## config.mk

```make
export PLATFORM = ihp-sg13g2
export DESIGN_NAME = nes_clock_gen
export DESIGN_NICKNAME = d
export VERILOG_FILES = /design/src/rtl/nes_clk_pkg.sv /design/src/rtl/sync_2ff.sv /design/src/rtl/nes_clock_gen.sv
export SDC_FILE = /design/constraint.sdc
export NUM_CORES = 1
export LEC_CHECK = 0
export BUFFER_PORTS_ARGS = -buffer_cell sg13g2_buf_2
export CAP_MARGIN = 20
export CORE_UTILIZATION = 35
export DETAILED_ROUTE_END_ITERATION = 12
export GPL_ROUTABILITY_DRIVEN = 0
export MAX_ROUTING_LAYER = Metal4
export PLACE_DENSITY_LB_ADDON = 0.1
export SYNTH_ARGS = -nofsm -noshare
export SYNTH_HDL_FRONTEND = slang
export SYNTH_SLANG_ARGS = --single-unit
export TNS_END_PERCENT = 1
```

## constraint.sdc

```tcl
create_clock -name clk_i -period 1.43 [get_ports clk_i]
set_input_delay 0.143 -clock clk_i [delete_from_list [all_inputs] [get_ports clk_i]]
set_output_delay 0.143 -clock clk_i [all_outputs]
set_load 0.01 [all_outputs]
```

## src/rtl/nes_clk_pkg.sv

```systemverilog
// Shared definitions for the NES clock-enable generator: FSM encoding and
// the nominal NES divider constants.
package nes_clk_pkg;

  typedef enum logic [1:0] {
    WAIT_LOCK = 2'd0,
    HOLD      = 2'd1,
    RUN       = 2'd2
  } nes_clk_state_e;

  localparam int NES_CPU_DIV   = 12;
  localparam int NES_PPU_DIV   = 4;
  localparam int NES_MASTER_HZ = 21477272;

  // Counter width for a modulo-div counter, never narrower than one bit.
  function automatic int phase_width(input int div);
    return (div > 1) ? $clog2(div) : 1;
  endfunction

endpackage

```

## src/rtl/sync_2ff.sv

```systemverilog
// Single-bit two-flop synchroniser with a synchronous clear that empties
// both stages, so a cleared synchroniser reports 0 for two cycles.
module sync_2ff (
  input  logic clk_i,
  input  logic clr_i,
  input  logic d_i,
  output logic q_o
);

  logic meta_q;
  logic sync_q;

  always_ff @(posedge clk_i) begin
    if (clr_i) begin
      meta_q <= 1'b0;
      sync_q <= 1'b0;
    end else begin
      meta_q <= d_i;
      sync_q <= meta_q;
    end
  end

  assign q_o = sync_q;

endmodule

```

## src/rtl/nes_clock_gen.sv

```systemverilog
// Holds the NES core in reset until PLL lock has been stable, then emits
// phase-locked CPU and PPU clock enables on the master clock.
module nes_clock_gen
  import nes_clk_pkg::*;
#(
  parameter int CPU_DIV     = NES_CPU_DIV,
  parameter int PPU_DIV     = NES_PPU_DIV,
  parameter int HOLD_CYCLES = 1024,
  localparam int PW  = phase_width(CPU_DIV),
  localparam int DW  = phase_width(PPU_DIV),
  localparam int HW  = $clog2(HOLD_CYCLES + 1)
) (
  input  logic           clk_i,
  input  logic           reset_i,
  input  logic           pll_locked_i,
  output logic           sys_reset_o,
  output logic           cpu_ce_o,
  output logic           ppu_ce_o,
  output logic [PW-1:0]  cpu_phase_o,
  output nes_clk_state_e dbg_state_o
);

  if ((PPU_DIV < 1) || (CPU_DIV < PPU_DIV) || ((CPU_DIV % PPU_DIV) != 0)) begin : g_bad_div
    $error("nes_clock_gen: CPU_DIV must be a positive multiple of PPU_DIV");
  end

  if (HOLD_CYCLES < 1) begin : g_bad_hold
    $error("nes_clock_gen: HOLD_CYCLES must be at least 1");
  end

  localparam logic [HW-1:0] HOLD_LAST  = HW'(HOLD_CYCLES - 1);
  localparam logic [PW-1:0] PHASE_LAST = PW'(CPU_DIV - 1);
  localparam logic [DW-1:0] DOT_LAST   = DW'(PPU_DIV - 1);

  logic lock_s;

  sync_2ff u_lock_sync (
    .clk_i (clk_i),
    .clr_i (reset_i),
    .d_i   (pll_locked_i),
    .q_o   (lock_s)
  );

  nes_clk_state_e state_q, state_d;
  logic [HW-1:0]  hold_cnt_q, hold_cnt_d;
  logic [PW-1:0]  phase_q, phase_d;
  logic [DW-1:0]  dot_q, dot_d;
  logic           sys_reset_q;
  logic           cpu_ce_q;
  logic           ppu_ce_q;
  logic           run_d;
  logic           stay_run;

  always_comb begin
    state_d    = state_q;
    hold_cnt_d = hold_cnt_q;
    unique case (state_q)
      WAIT_LOCK: begin
        hold_cnt_d = '0;
        if (lock_s) state_d = HOLD;
      end
      HOLD: begin
        if (!lock_s) begin
          state_d    = WAIT_LOCK;
          hold_cnt_d = '0;
        end else if (hold_cnt_q == HOLD_LAST) begin
          state_d = RUN;
        end else begin
          hold_cnt_d = hold_cnt_q + 1'b1;
        end
      end
      RUN: begin
        // hold_cnt stays saturated at HOLD_LAST while running.
        if (!lock_s) begin
          state_d    = WAIT_LOCK;
          hold_cnt_d = '0;
        end
      end
      default: begin
        state_d    = WAIT_LOCK;
        hold_cnt_d = '0;
      end
    endcase
  end

  // The dot counter runs in lock step with the phase counter; because CPU_DIV
  // is a multiple of PPU_DIV both wrap to 0 on the same cycle.
  always_comb begin
    run_d    = (state_d == RUN);
    stay_run = run_d && (state_q == RUN);
    phase_d  = '0;
    dot_d    = '0;
    if (stay_run) begin
      phase_d = (phase_q == PHASE_LAST) ? '0 : phase_q + 1'b1;
      dot_d   = (dot_q == DOT_LAST) ? '0 : dot_q + 1'b1;
    end
  end

  always_ff @(posedge clk_i) begin
    if (reset_i) begin
      state_q     <= WAIT_LOCK;
      hold_cnt_q  <= '0;
      phase_q     <= '0;
      dot_q       <= '0;
      sys_reset_q <= 1'b1;
      cpu_ce_q    <= 1'b0;
      ppu_ce_q    <= 1'b0;
    end else begin
      state_q     <= state_d;
      hold_cnt_q  <= hold_cnt_d;
      phase_q     <= phase_d;
      dot_q       <= dot_d;
      sys_reset_q <= !run_d;
      cpu_ce_q    <= run_d && (phase_d == '0);
      ppu_ce_q    <= run_d && (dot_d == '0);
    end
  end

  assign sys_reset_o = sys_reset_q;
  assign cpu_ce_o    = cpu_ce_q;
  assign ppu_ce_o    = ppu_ce_q;
  assign cpu_phase_o = phase_q;
  assign dbg_state_o = state_q;

endmodule

```

### Yosys cells after proc, flatten, opt, wreduce, memory -nomap -nowiden

Cells that the tools add are included.
Widths: inputs -> output; s select.

* shift-type cells: 0
* eq/ne operators: 8
* mux-type cells: 13
* div/mod/pow operators: 0
* bitwise gates (word level): 0
* $mul: 0
* reduce and logical (&&, ||, !) cells: 8
* add/subtract/negate cells: 3
* $lt $le $gt $ge: 0

Operators with widths (number)
* $mux 11: 3
* $pmux 11 s2: 1
* $mux 2: 6
* $add 11x1->11 const B: 1
* $eq 11x10->1 const B: 1
* $mux 4: 2
* $eq 2x2->1 const B: 3
* $pmux 2 s3: 1
* $add 4x1->4 const B: 1
* $eq 4x4->1 const B: 1
* $logic_not 2->1: 2
* $logic_not 4->1: 1
* $logic_and 1x1->1: 3
* $ne 3x3->1 const B: 1
* $add 2x1->2 const B: 1
* $eq 2x1->1 const B: 1
* $ne 2x2->1 const B: 1
* $reduce_and 2->1: 1
* $logic_not 1->1: 1

* bits in writable memories: 0
* memory bits (read-only): 0
* output and inout port bits: 9
* bits in latches: 0
* memories kept: 0
* register bits: 24

### Depth between registers and ports, before layout

Gate-level depths: netlist of run 1.

* depth after elaboration: 9
* depth in mapped cells: 5
* mapped depth without buffers: 4

### By module

From an unflattened synthesis of run 1, not the netlist that was laid out.

* cells, all modules: 123
* area, all modules: 2148.2 um^2

By module, submodules not included
* nes_clock_gen: cells each 118, area each 2024.8 um^2, times used 1
* sync_2ff: cells each 5, area each 123.4 um^2, times used 1

### Worst setup path before layout of run 1

Ideal clock, no wire load.

* kind: reg-to-reg
* start: register hold_cnt_q[1]
* end: register hold_cnt_q[0]
* path slack: 458 ps
* buffers on the path: 0
* arrival: 841 ps
* stages on the path, launching flop included: 5
* clock period less this slack: 972 ps
* path through: dfrbpq_1 nand4_1 nor4_2 a21oi_2 o21ai_1

* longest elaborated chain between the ends: 3

Ends and longest elaborated chain
* start: declaration: RTL line nes_clock_gen.sv:45 `logic [HW-1:0] hold_cnt_q, hold_cnt_d;`
* start signal: assignment: RTL line nes_clock_gen.sv:110 `hold_cnt_q <= hold_cnt_d;`
* $eq 11x10->1: RTL line nes_clock_gen.sv:66 `end else if (hold_cnt_q == HOLD_LAST) begin`
* $ne 3x3->1 (no source line)
* $reduce_and 2->1 (no source line)

No other way between the ends.
A chain may end at the register's enable or synchronous reset.

### Worst setup path in the final report of run 1

* start: register hold_cnt_q[1]
* end: register hold_cnt_q[6]

* longest elaborated chain between the ends: 4
* elaborated cells between the ends (all ways): 7
* classes of those cells: add/sub: 1; eq/ne: 2; mux: 3; reduce/logical: 1

Ends and longest elaborated chain
* $add 11x1->11: RTL line nes_clock_gen.sv:69 `hold_cnt_d = hold_cnt_q + 1'b1;`
* $mux 11: RTL line nes_clock_gen.sv:66
* $mux 11: RTL line nes_clock_gen.sv:63 `if (!lock_s) begin`
* $pmux 11 s2: RTL line nes_clock_gen.sv:57 `unique case (state_q)`

Several ways; a longest one is shown, not always the timed one. The select of a mux whose other input is x is not followed.

==> qor.csv, run 1 <==
stage;metric;value;unit
clock_tree;cts_buffers;5;
die;die_x;110;um
clock_tree;cts-hold-fix-buffers;0;
critical_path;rr_startpoint;hold_cnt_q[1]$_SDFFE_PP0P_;
cells_and_area;num_antenna_cells;0;
routing;first_pass_iters;4;
clock_tree;cts_setup_buffers;0;
yosys;synth_cell_types;23;
placed_design;dp_cells;150;
global_routing;grt_pass1_vias;848;
clock_tree;clock-sinks;24;
sta;setup_viol;0;
cells_and_area;finish.utilization;43.4;%
critical_path;crit_fanout;6;
critical_path;critPathBufInv;1;
placed_design;hpwl;2100;um
die;die_area;12200;sq um
critical_path;cpMaxStageDelayCell;nor4_2;
die;dieHeight;110;um
sta;slew_violations;0;
cells_and_area;ff_latch_area;1180;sq um
clock_tree;clk_pin_slew;40;ps
yosys;syn_area;1980;sq um
clock_tree;clockRootBuffer;buf_4;
job;cap_violations;0;
cells_and_area;area_growth;17.9;%
sta;rsz0062_at_grt;false;
routing;route.vias.total;820;
routing;via_per_inst;5.29;
critical_path;critPathCaptureType;flip-flop;
sta;clock.fmax;853;MHz
sta;tightest_slew;244;ps
clock_tree;clk_latency;190;ps
cells_and_area;nNetsFinal;160;
critical_path;worstSetupEndpoint;hold_cnt_q[6]$_SDFFE_PP0P_;
status;status;finished clean;
routing;route.detailed.drc;0;
sta;period_minus_slack;1170;ps
critical_path;r2r_setup_slack;260;ps
cells_and_area;drive_gt1_share;12.9;%
critical_path;start_kind;flip-flop;
clock_tree;ctsResizeCount;0;
sta;slew_headroom;90.3;%
pwr;p_leak;196;nW
die;tapCellCount;0;
critical_path;cp_cell_sequence;nand4_1 > nor4_2 > a21oi_2 > buf_1 > a22oi_1;
placed_design;io_buffers;11;
critical_path;cpLargestDelayFamily;simple AND/OR/NAND/NOR gates;
clock_tree;clock_path_buffers;2;
critical_path;worstPathRequired;1500;ps
sta;fin_hold_ws;73.5;ps
yosys;ys_ff_latch;24;
routing;metal2_length;1350;um
routing;maxUsedRoutingLayer;Metal3;
die;rows;19;
routing;wl_metal4;0;um
global_routing;gr-total-overflow;0;
die;ios;12;
die;start_util;36.8;%
pwr;power;0.00118;W
critical_path;worst-path-stages;5;
cells_and_area;instances_no_fill;155;
cells_and_area;final_cell_mix;24 x dfrbpq_1, 24 x tiehi, 12 x a21oi_1;
critical_path;ff2ff_path_depth;5;
cells_and_area;n_fill_cell;328;
global_routing;antenna_found_initial;0;
routing;drtIter0Drc;48;
critical_path;worst_ep_arrival_time;1240;ps
clock_tree;cts_tree;done;
sta;hold_viol;0;
routing;metal3WireLength;1360;um
critical_path;r2r-end;hold_cnt_q[6]$_SDFFE_PP0P_;
global_routing;grt_pass1_wl;4560;um
routing;wl;2700;um
critical_path;slowest_delay;250;ps
clock_tree;htreeDepth;2;
yosys;ys_warn_count;1;
global_routing;grt_max_degree;9;
sta;clock_skew;4.72;ps
yosys;syn_inst;114;
global_routing;grtUsageTotal;4.89;%
sta;timing.final.crit_share;82.0;%
pwr;vdd_drop_max;2.25;mV
sta;totalNegativeSetupSlack;0;ps
pwr;power_density;507;nW/um^2
critical_path;path_class;flip-flop to flip-flop;
routing;ant_nets;0;
cells_and_area;multi_input_area;724;sq um
yosys;ys.flop_type;dfrbpq_1;
worst_hold_path;worstHoldPathType;input pin to flip-flop;
yosys;seq_area_frac_synth;59.3;%
critical_path;crit_start;hold_cnt_q[1]$_SDFFE_PP0P_;
routing;wire_per_inst;17.4;um
die;core;5380;sq um
yosys;syn_area_per_cell;17.4;sq um
sta;drv_fanout;0;
## layout make-up
| cell class | instances | area share, % |
|---|---|---|
| Clock buffer | 5 | 3.11 |
| Inverter | 11 | 2.56 |
| Multi-Input combinational cell | 76 | 31.0 |
| Sequential cell | 24 | 50.3 |
| Tie cell | 24 | 7.46 |
| Timing Repair Buffer | 15 | 5.52 |
## power by group
part           internal [W]  switching [W]
Sequential         0.000905     0.00000110
Clock              0.000129       0.000134
Combinational    0.00000405     0.00000978
Total               0.00104       0.000145
## sequential cells by signal (all words and copies together) (netlist names)
signal	count
ppu_ce_o	1
sys_reset_o	1
u_lock_sync.meta_q	1
cpu_ce_o	1
cpu_phase_o	4
hold_cnt_q	11
dot_q	2
u_lock_sync.q_o	1
dbg_state_o	2
## per-layer routing
metal,up-vias,GRT usage (%)
Metal1,464,-
Metal2,356,8.08
Metal3,0,6.16
Metal4,0,0
Metal5,-,-
## Yosys cell counts (3+ instances only)
cell type | instances | area share, %
nor2b_1 | 3 | 1.4
inv_1 | 11 | 3.0
nand4_1 | 5 | 2.7
dfrbpq_1 | 24 | 59
nor3_1 | 4 | 1.8
xnor2_1 | 3 | 2.2
nor2_1 | 11 | 4.0
a21oi_1 | 12 | 5.5
nand2b_1 | 5 | 2.3
nand3_1 | 4 | 1.8
nand2_1 | 8 | 2.9
o21ai_1 | 9 | 4.1
## per-stage QoR
step,worst slack (ps),instance area [sq um]
6_report,258,2340
5_1_grt,137,2340
4_1_cts,257,2340
3_5_place_dp,268,2260
3_3_place_gp,295,2260
2_1_floorplan,458,2150
## logic make-up (layout without fill, tap and decap cells)
logic type             count (synthesis)  count (layout)  share of synthesized area [%]
buffers and inverters                 13              31                           3.75
flip-flops                            24              24                           59.3
XOR/XNOR                               3               3                           2.20
AO/OA/AOI/OAI                         25              25                           12.2
AND/OR/NAND/NOR                       48              48                           22.2
other                                  1              24                          0.366
## worst min-delay path by stage
stage / start / endpoint / slack, ps / cells after the start
2_1_floorplan: reset_i / u_lock_sync.meta_q$_SDFF_PP0_ / 200 / 1
3_3_place_gp: u_lock_sync.meta_q$_SDFF_PP0_ / u_lock_sync.q_o$_SDFF_PP0_ / 250 / 1
3_5_place_dp: u_lock_sync.meta_q$_SDFF_PP0_ / u_lock_sync.q_o$_SDFF_PP0_ / 250 / 1
4_1_cts: reset_i / u_lock_sync.meta_q$_SDFF_PP0_ / 70 / 2
5_1_grt: reset_i / u_lock_sync.q_o$_SDFF_PP0_ / 70 / 2
6_report: reset_i / u_lock_sync.meta_q$_SDFF_PP0_ / 70 / 2
No activity file was read; power rests on OpenSTA's default activity.
==> run 2, diff against run 1 <==
Settings changed: ABC_AREA set to 1, CORE_ASPECT_RATIO set to 1.5.
Clock period 1.43 ns to 1.2 ns, I/O delays scaled along.
==> run 2 against run 1 <==
The run now ends with setup timing unresolved; utilization rose by 1.4 points; largest cell class unchanged; critical endpoint is now ppu_ce_o$_SDFF_PP0_; sequential share of layout area fell by 4.0 points; combinational power rose by 65%; cell count rose by 13%; area after synthesis rose by 5.4%.
==> qor.csv, run 2 <==
stage;metric;value;unit;change
cells_and_area;largest_reg_flops;11;;unchanged
clock_tree;cts-hold-fix-buffers;0;;unchanged
critical_path;worst_ep_arrival_time;1270;ps;+30 ps
global_routing;grtUsagemetal2;10.2;%;+2.1 points
routing;drtIter0Drc;39;;-19%
die;ios;12;;unchanged
status;violations;setup timing;;
critical_path;r2r_setup_slack;-7;ps;-260 ps
routing;route.detailed.drc;0;;unchanged
worst_hold_path;hp-start;reset_i;;
critical_path;worstPathRequired;1270;ps;-230 ps
pwr;power_density;560;nW/um^2;+10%
cells_and_area;n_fill_cell;357;;+8.8%
sta;timing.final.crit_share;101;%;+19 points
cells_and_area;num_antenna_cells;0;;unchanged
die;start_util;36.9;%;+0.049 points
routing;ant_nets;0;;unchanged
status;status;finished, violations left;;
yosys;synth.most_common_cell;dfrbpq_1;;
die;core;5660;sq um;+5.3%
die;tapCellCount;0;;unchanged
sta;clock.fmax;829;MHz;-2.9%
clock_tree;cts_tree;done;;
clock_tree;clk_pin_slew;50;ps;about the same
global_routing;grt_pass1_wl;5000;um;+9.6%
die;dieHeight;130;um;+18%
yosys;synth_cell_types;18;;-22%
clock_tree;htreeDepth;2;;unchanged
sta;totalNegativeSetupSlack;-7.46;ps;-7.46 ps
critical_path;rr_startpoint;hold_cnt_q[1]$_SDFFE_PP0P_;;
sta;layout_setup_ws;-6.77;ps;-265 ps
global_routing;grtUsageTotal;5.06;%;+0.17 points
routing;wl_metal4;13;um;+13 um
sta;slew_headroom;91.1;%;+0.81 points
clock_tree;cts_buffers;5;;unchanged
global_routing;top_usage_layer;Metal2;;
placed_design;io_buffers;11;;unchanged
routing;metal2_length;1870;um;+39%
critical_path;crit_fanout;6;;unchanged
global_routing;use_metal3;5.00;%;-1.2 points
global_routing;grt_use_metal4;0;%;unchanged
placed_design;hpwl;2410;um;+15%
sta;tightest_slew;224;ps;-20.4 ps
clock_tree;clockRootBuffer;buf_4;;
sta;slew_violations;0;;unchanged
global_routing;antenna_found_initial;0;;unchanged
yosys;synthTopCellsByCount;24 x dfrbpq_1, 19 x inv_1, 13 x nand2_2;;
sta;rsz0062_at_grt;true;;
pwr;power;0.00142;W;+20%
routing;metal3WireLength;1080;um;-20%
yosys;syn_area_per_cell;16.8;sq um;-3.1%
die;die_x;98.1;um;-11%
global_routing;grt_max_degree;9;;unchanged
clock_tree;clock_path_buffers;2;;unchanged
sta;drv_fanout;0;;unchanged
sta;clock_skew;4.60;ps;-0.122 ps
yosys;syn_inst;124;;+8.8%
routing;wl;2970;um;+9.9%
yosys;synthTopCellsByArea;dfrbpq_1 56%, a21oi_2 7.0%, nand2_2 6.8%;;
sta;setup_viol;2;;+2
yosys;ys.flop_type;dfrbpq_1;;
routing;first_pass_iters;4;;unchanged
cells_and_area;area_growth;21.5;%;
critical_path;cpMaxStageDelayCell;dfrbpq_1;;
critical_path;cp_cell_sequence;nand2_2 > nor3_2 > nand4_1 > nor3_2 > nand4_1 > nand2_2 > buf_8 > nand2_2 > a21oi_1;;
global_routing;grt_pass1_vias;864;;+1.9%
sta;period_minus_slack;1210;ps;+34.7 ps
sta;fin_hold_ws;77.0;ps;+3.45 ps
critical_path;critPathCaptureType;flip-flop;;
sta;hold_viol;0;;unchanged
critical_path;critPathBufInv;1;;unchanged
critical_path;path_class;flip-flop to flip-flop;;
cells_and_area;final_cell_mix;24 x tiehi, 23 x dfrbpq_1, 18 x inv_1, 14 x nand2_2, 13 x buf_1;;
die;rows;24;;+5
clock_tree;clock-sinks;24;;unchanged
routing;wire_per_inst;17.0;um;-2.7%
job;cap_violations;0;;unchanged
critical_path;start_kind;flip-flop;;
yosys;synth_top_cell_area_share;56.3;%;-3.0 points
pwr;p_leak;203;nW;+3.3%
critical_path;cpMostUsedCell;nand2_2;;
global_routing;gr-total-overflow;0;;unchanged
yosys;synth_top_cell_by_area;dfrbpq_1;;
worst_hold_path;worstHoldPathType;input pin to flip-flop;;
cells_and_area;drive_gt1_share;26.3;%;+13 points
yosys;seq_area_frac_synth;56.3;%;-3.0 points
critical_path;crit_start;hold_cnt_q[1]$_SDFFE_PP0P_;;
yosys;ys_warn_count;1;;unchanged
yosys;ys_ff_latch;24;;unchanged
cells_and_area;ff_latch_area;1180;sq um;+0.15%
clock_tree;clk_latency;190;ps;about the same
critical_path;slowest_delay;200;ps;-50 ps
cells_and_area;largest-register;hold_cnt_q;;
pwr;vdd_drop_max;5.27;mV;+130%
cells_and_area;nNetsFinal;180;;+13%
cells_and_area;multi_input_area;767;sq um;+6.0%
yosys;syn_area;2090;sq um;+5.4%
cells_and_area;layout_commonest_cell;tiehi;;
routing;via_per_inst;4.78;;-9.7%
routing;route.vias.total;836;;+2.0%
critical_path;cpLargestDelayFamily;simple AND/OR/NAND/NOR gates;;
die;die_area;12700;sq um;+4.6%
[run 2: cell count changes after synthesis, moves of 6 or more]
cell / before / now
a21oi_2: 1 / 10
nand3_1: 4 / 10
nand2_2: 0 / 13
a21oi_1: 12 / 4
inv_1: 11 / 19
o21ai_1: 9 / 0
[run 2: kinds of logic (layout without fill, tap and decap cells)]
| kind of cell | Yosys count | after routing | synth area share, % |
|---|---|---|---|
| buffers and inverters | 22 | 50 | 6.78 |
| XOR/XNOR | 1 | 1 | 0.695 |
| AND/OR/NAND/NOR | 62 | 62 | 27.2 |
| other | 1 | 24 | 0.348 |
| flip-flops | 24 | 24 | 56.3 |
| AO/OA/AOI/OAI | 14 | 14 | 8.69 |
[run 2: worst register-to-register path, stage delays in order, from the launching register on]
cell,delay [ps]
dfrbpq_1,200
nand2_2,60
nor3_2,90
nand4_1,150
nor3_2,110
nand4_1,150
nand2_2,90
buf_8,100
nand2_2,60
a21oi_1,70
[run 2: worst paths after layout]
path | to | depth (start not counted)
setup / recovery | ppu_ce_o$_SDFF_PP0_ | 9
hold / removal | hold_cnt_q[3]$_SDFFE_PP0P_ | 2
setup reg to reg | ppu_ce_o$_SDFF_PP0_ | 9
hold reg to reg | u_lock_sync.q_o$_SDFF_PP0_ | 1
[run 2: layer usage]
| metal | vias to the layer above | share of wire [%] |
|---|---|---|
| Metal1 | 493 | - |
| Metal2 | 339 | 63 |
| Metal3 | 4 | 36 |
| Metal4 | 0 | 0.44 |
| Metal5 | - | 0 |
[run 2: repair_timing]
item,4_1_cts,5_1_grt
gates resized for setup,1,2
gates cloned,0,0
setup endpoints to repair,9,16
setup buffers,0,1
[run 2: power by group]
part	switching (W)	internal [W]	total, W
logic	0.0000176	0.00000521	0.0000228
registers	0.000000801	0.00108	0.00108
clock network	0.000165	0.000154	0.000319
[run 2: cell type report]
type / instances / area share (%)
tie: 24 / 6.86
inverter: 19 / 4.15
sequential: 24 / 46.4
timing repair buffer: 26 / 9.51
multi-input combinational: 77 / 30.2
clock buffer: 5 / 2.86
[run 2: per-stage QoR]
step                setup WS, ps  util (%)  cells  area, sq um
floorplan                  -36.3         -    147         2260
global placement            27.2      43.3    169         2450
detailed placement         -9.87      43.3    169         2450
CTS                        -15.1      44.6    174         2530
global route                -136      44.8    175         2540
finish                     -6.77      44.8    175         2540
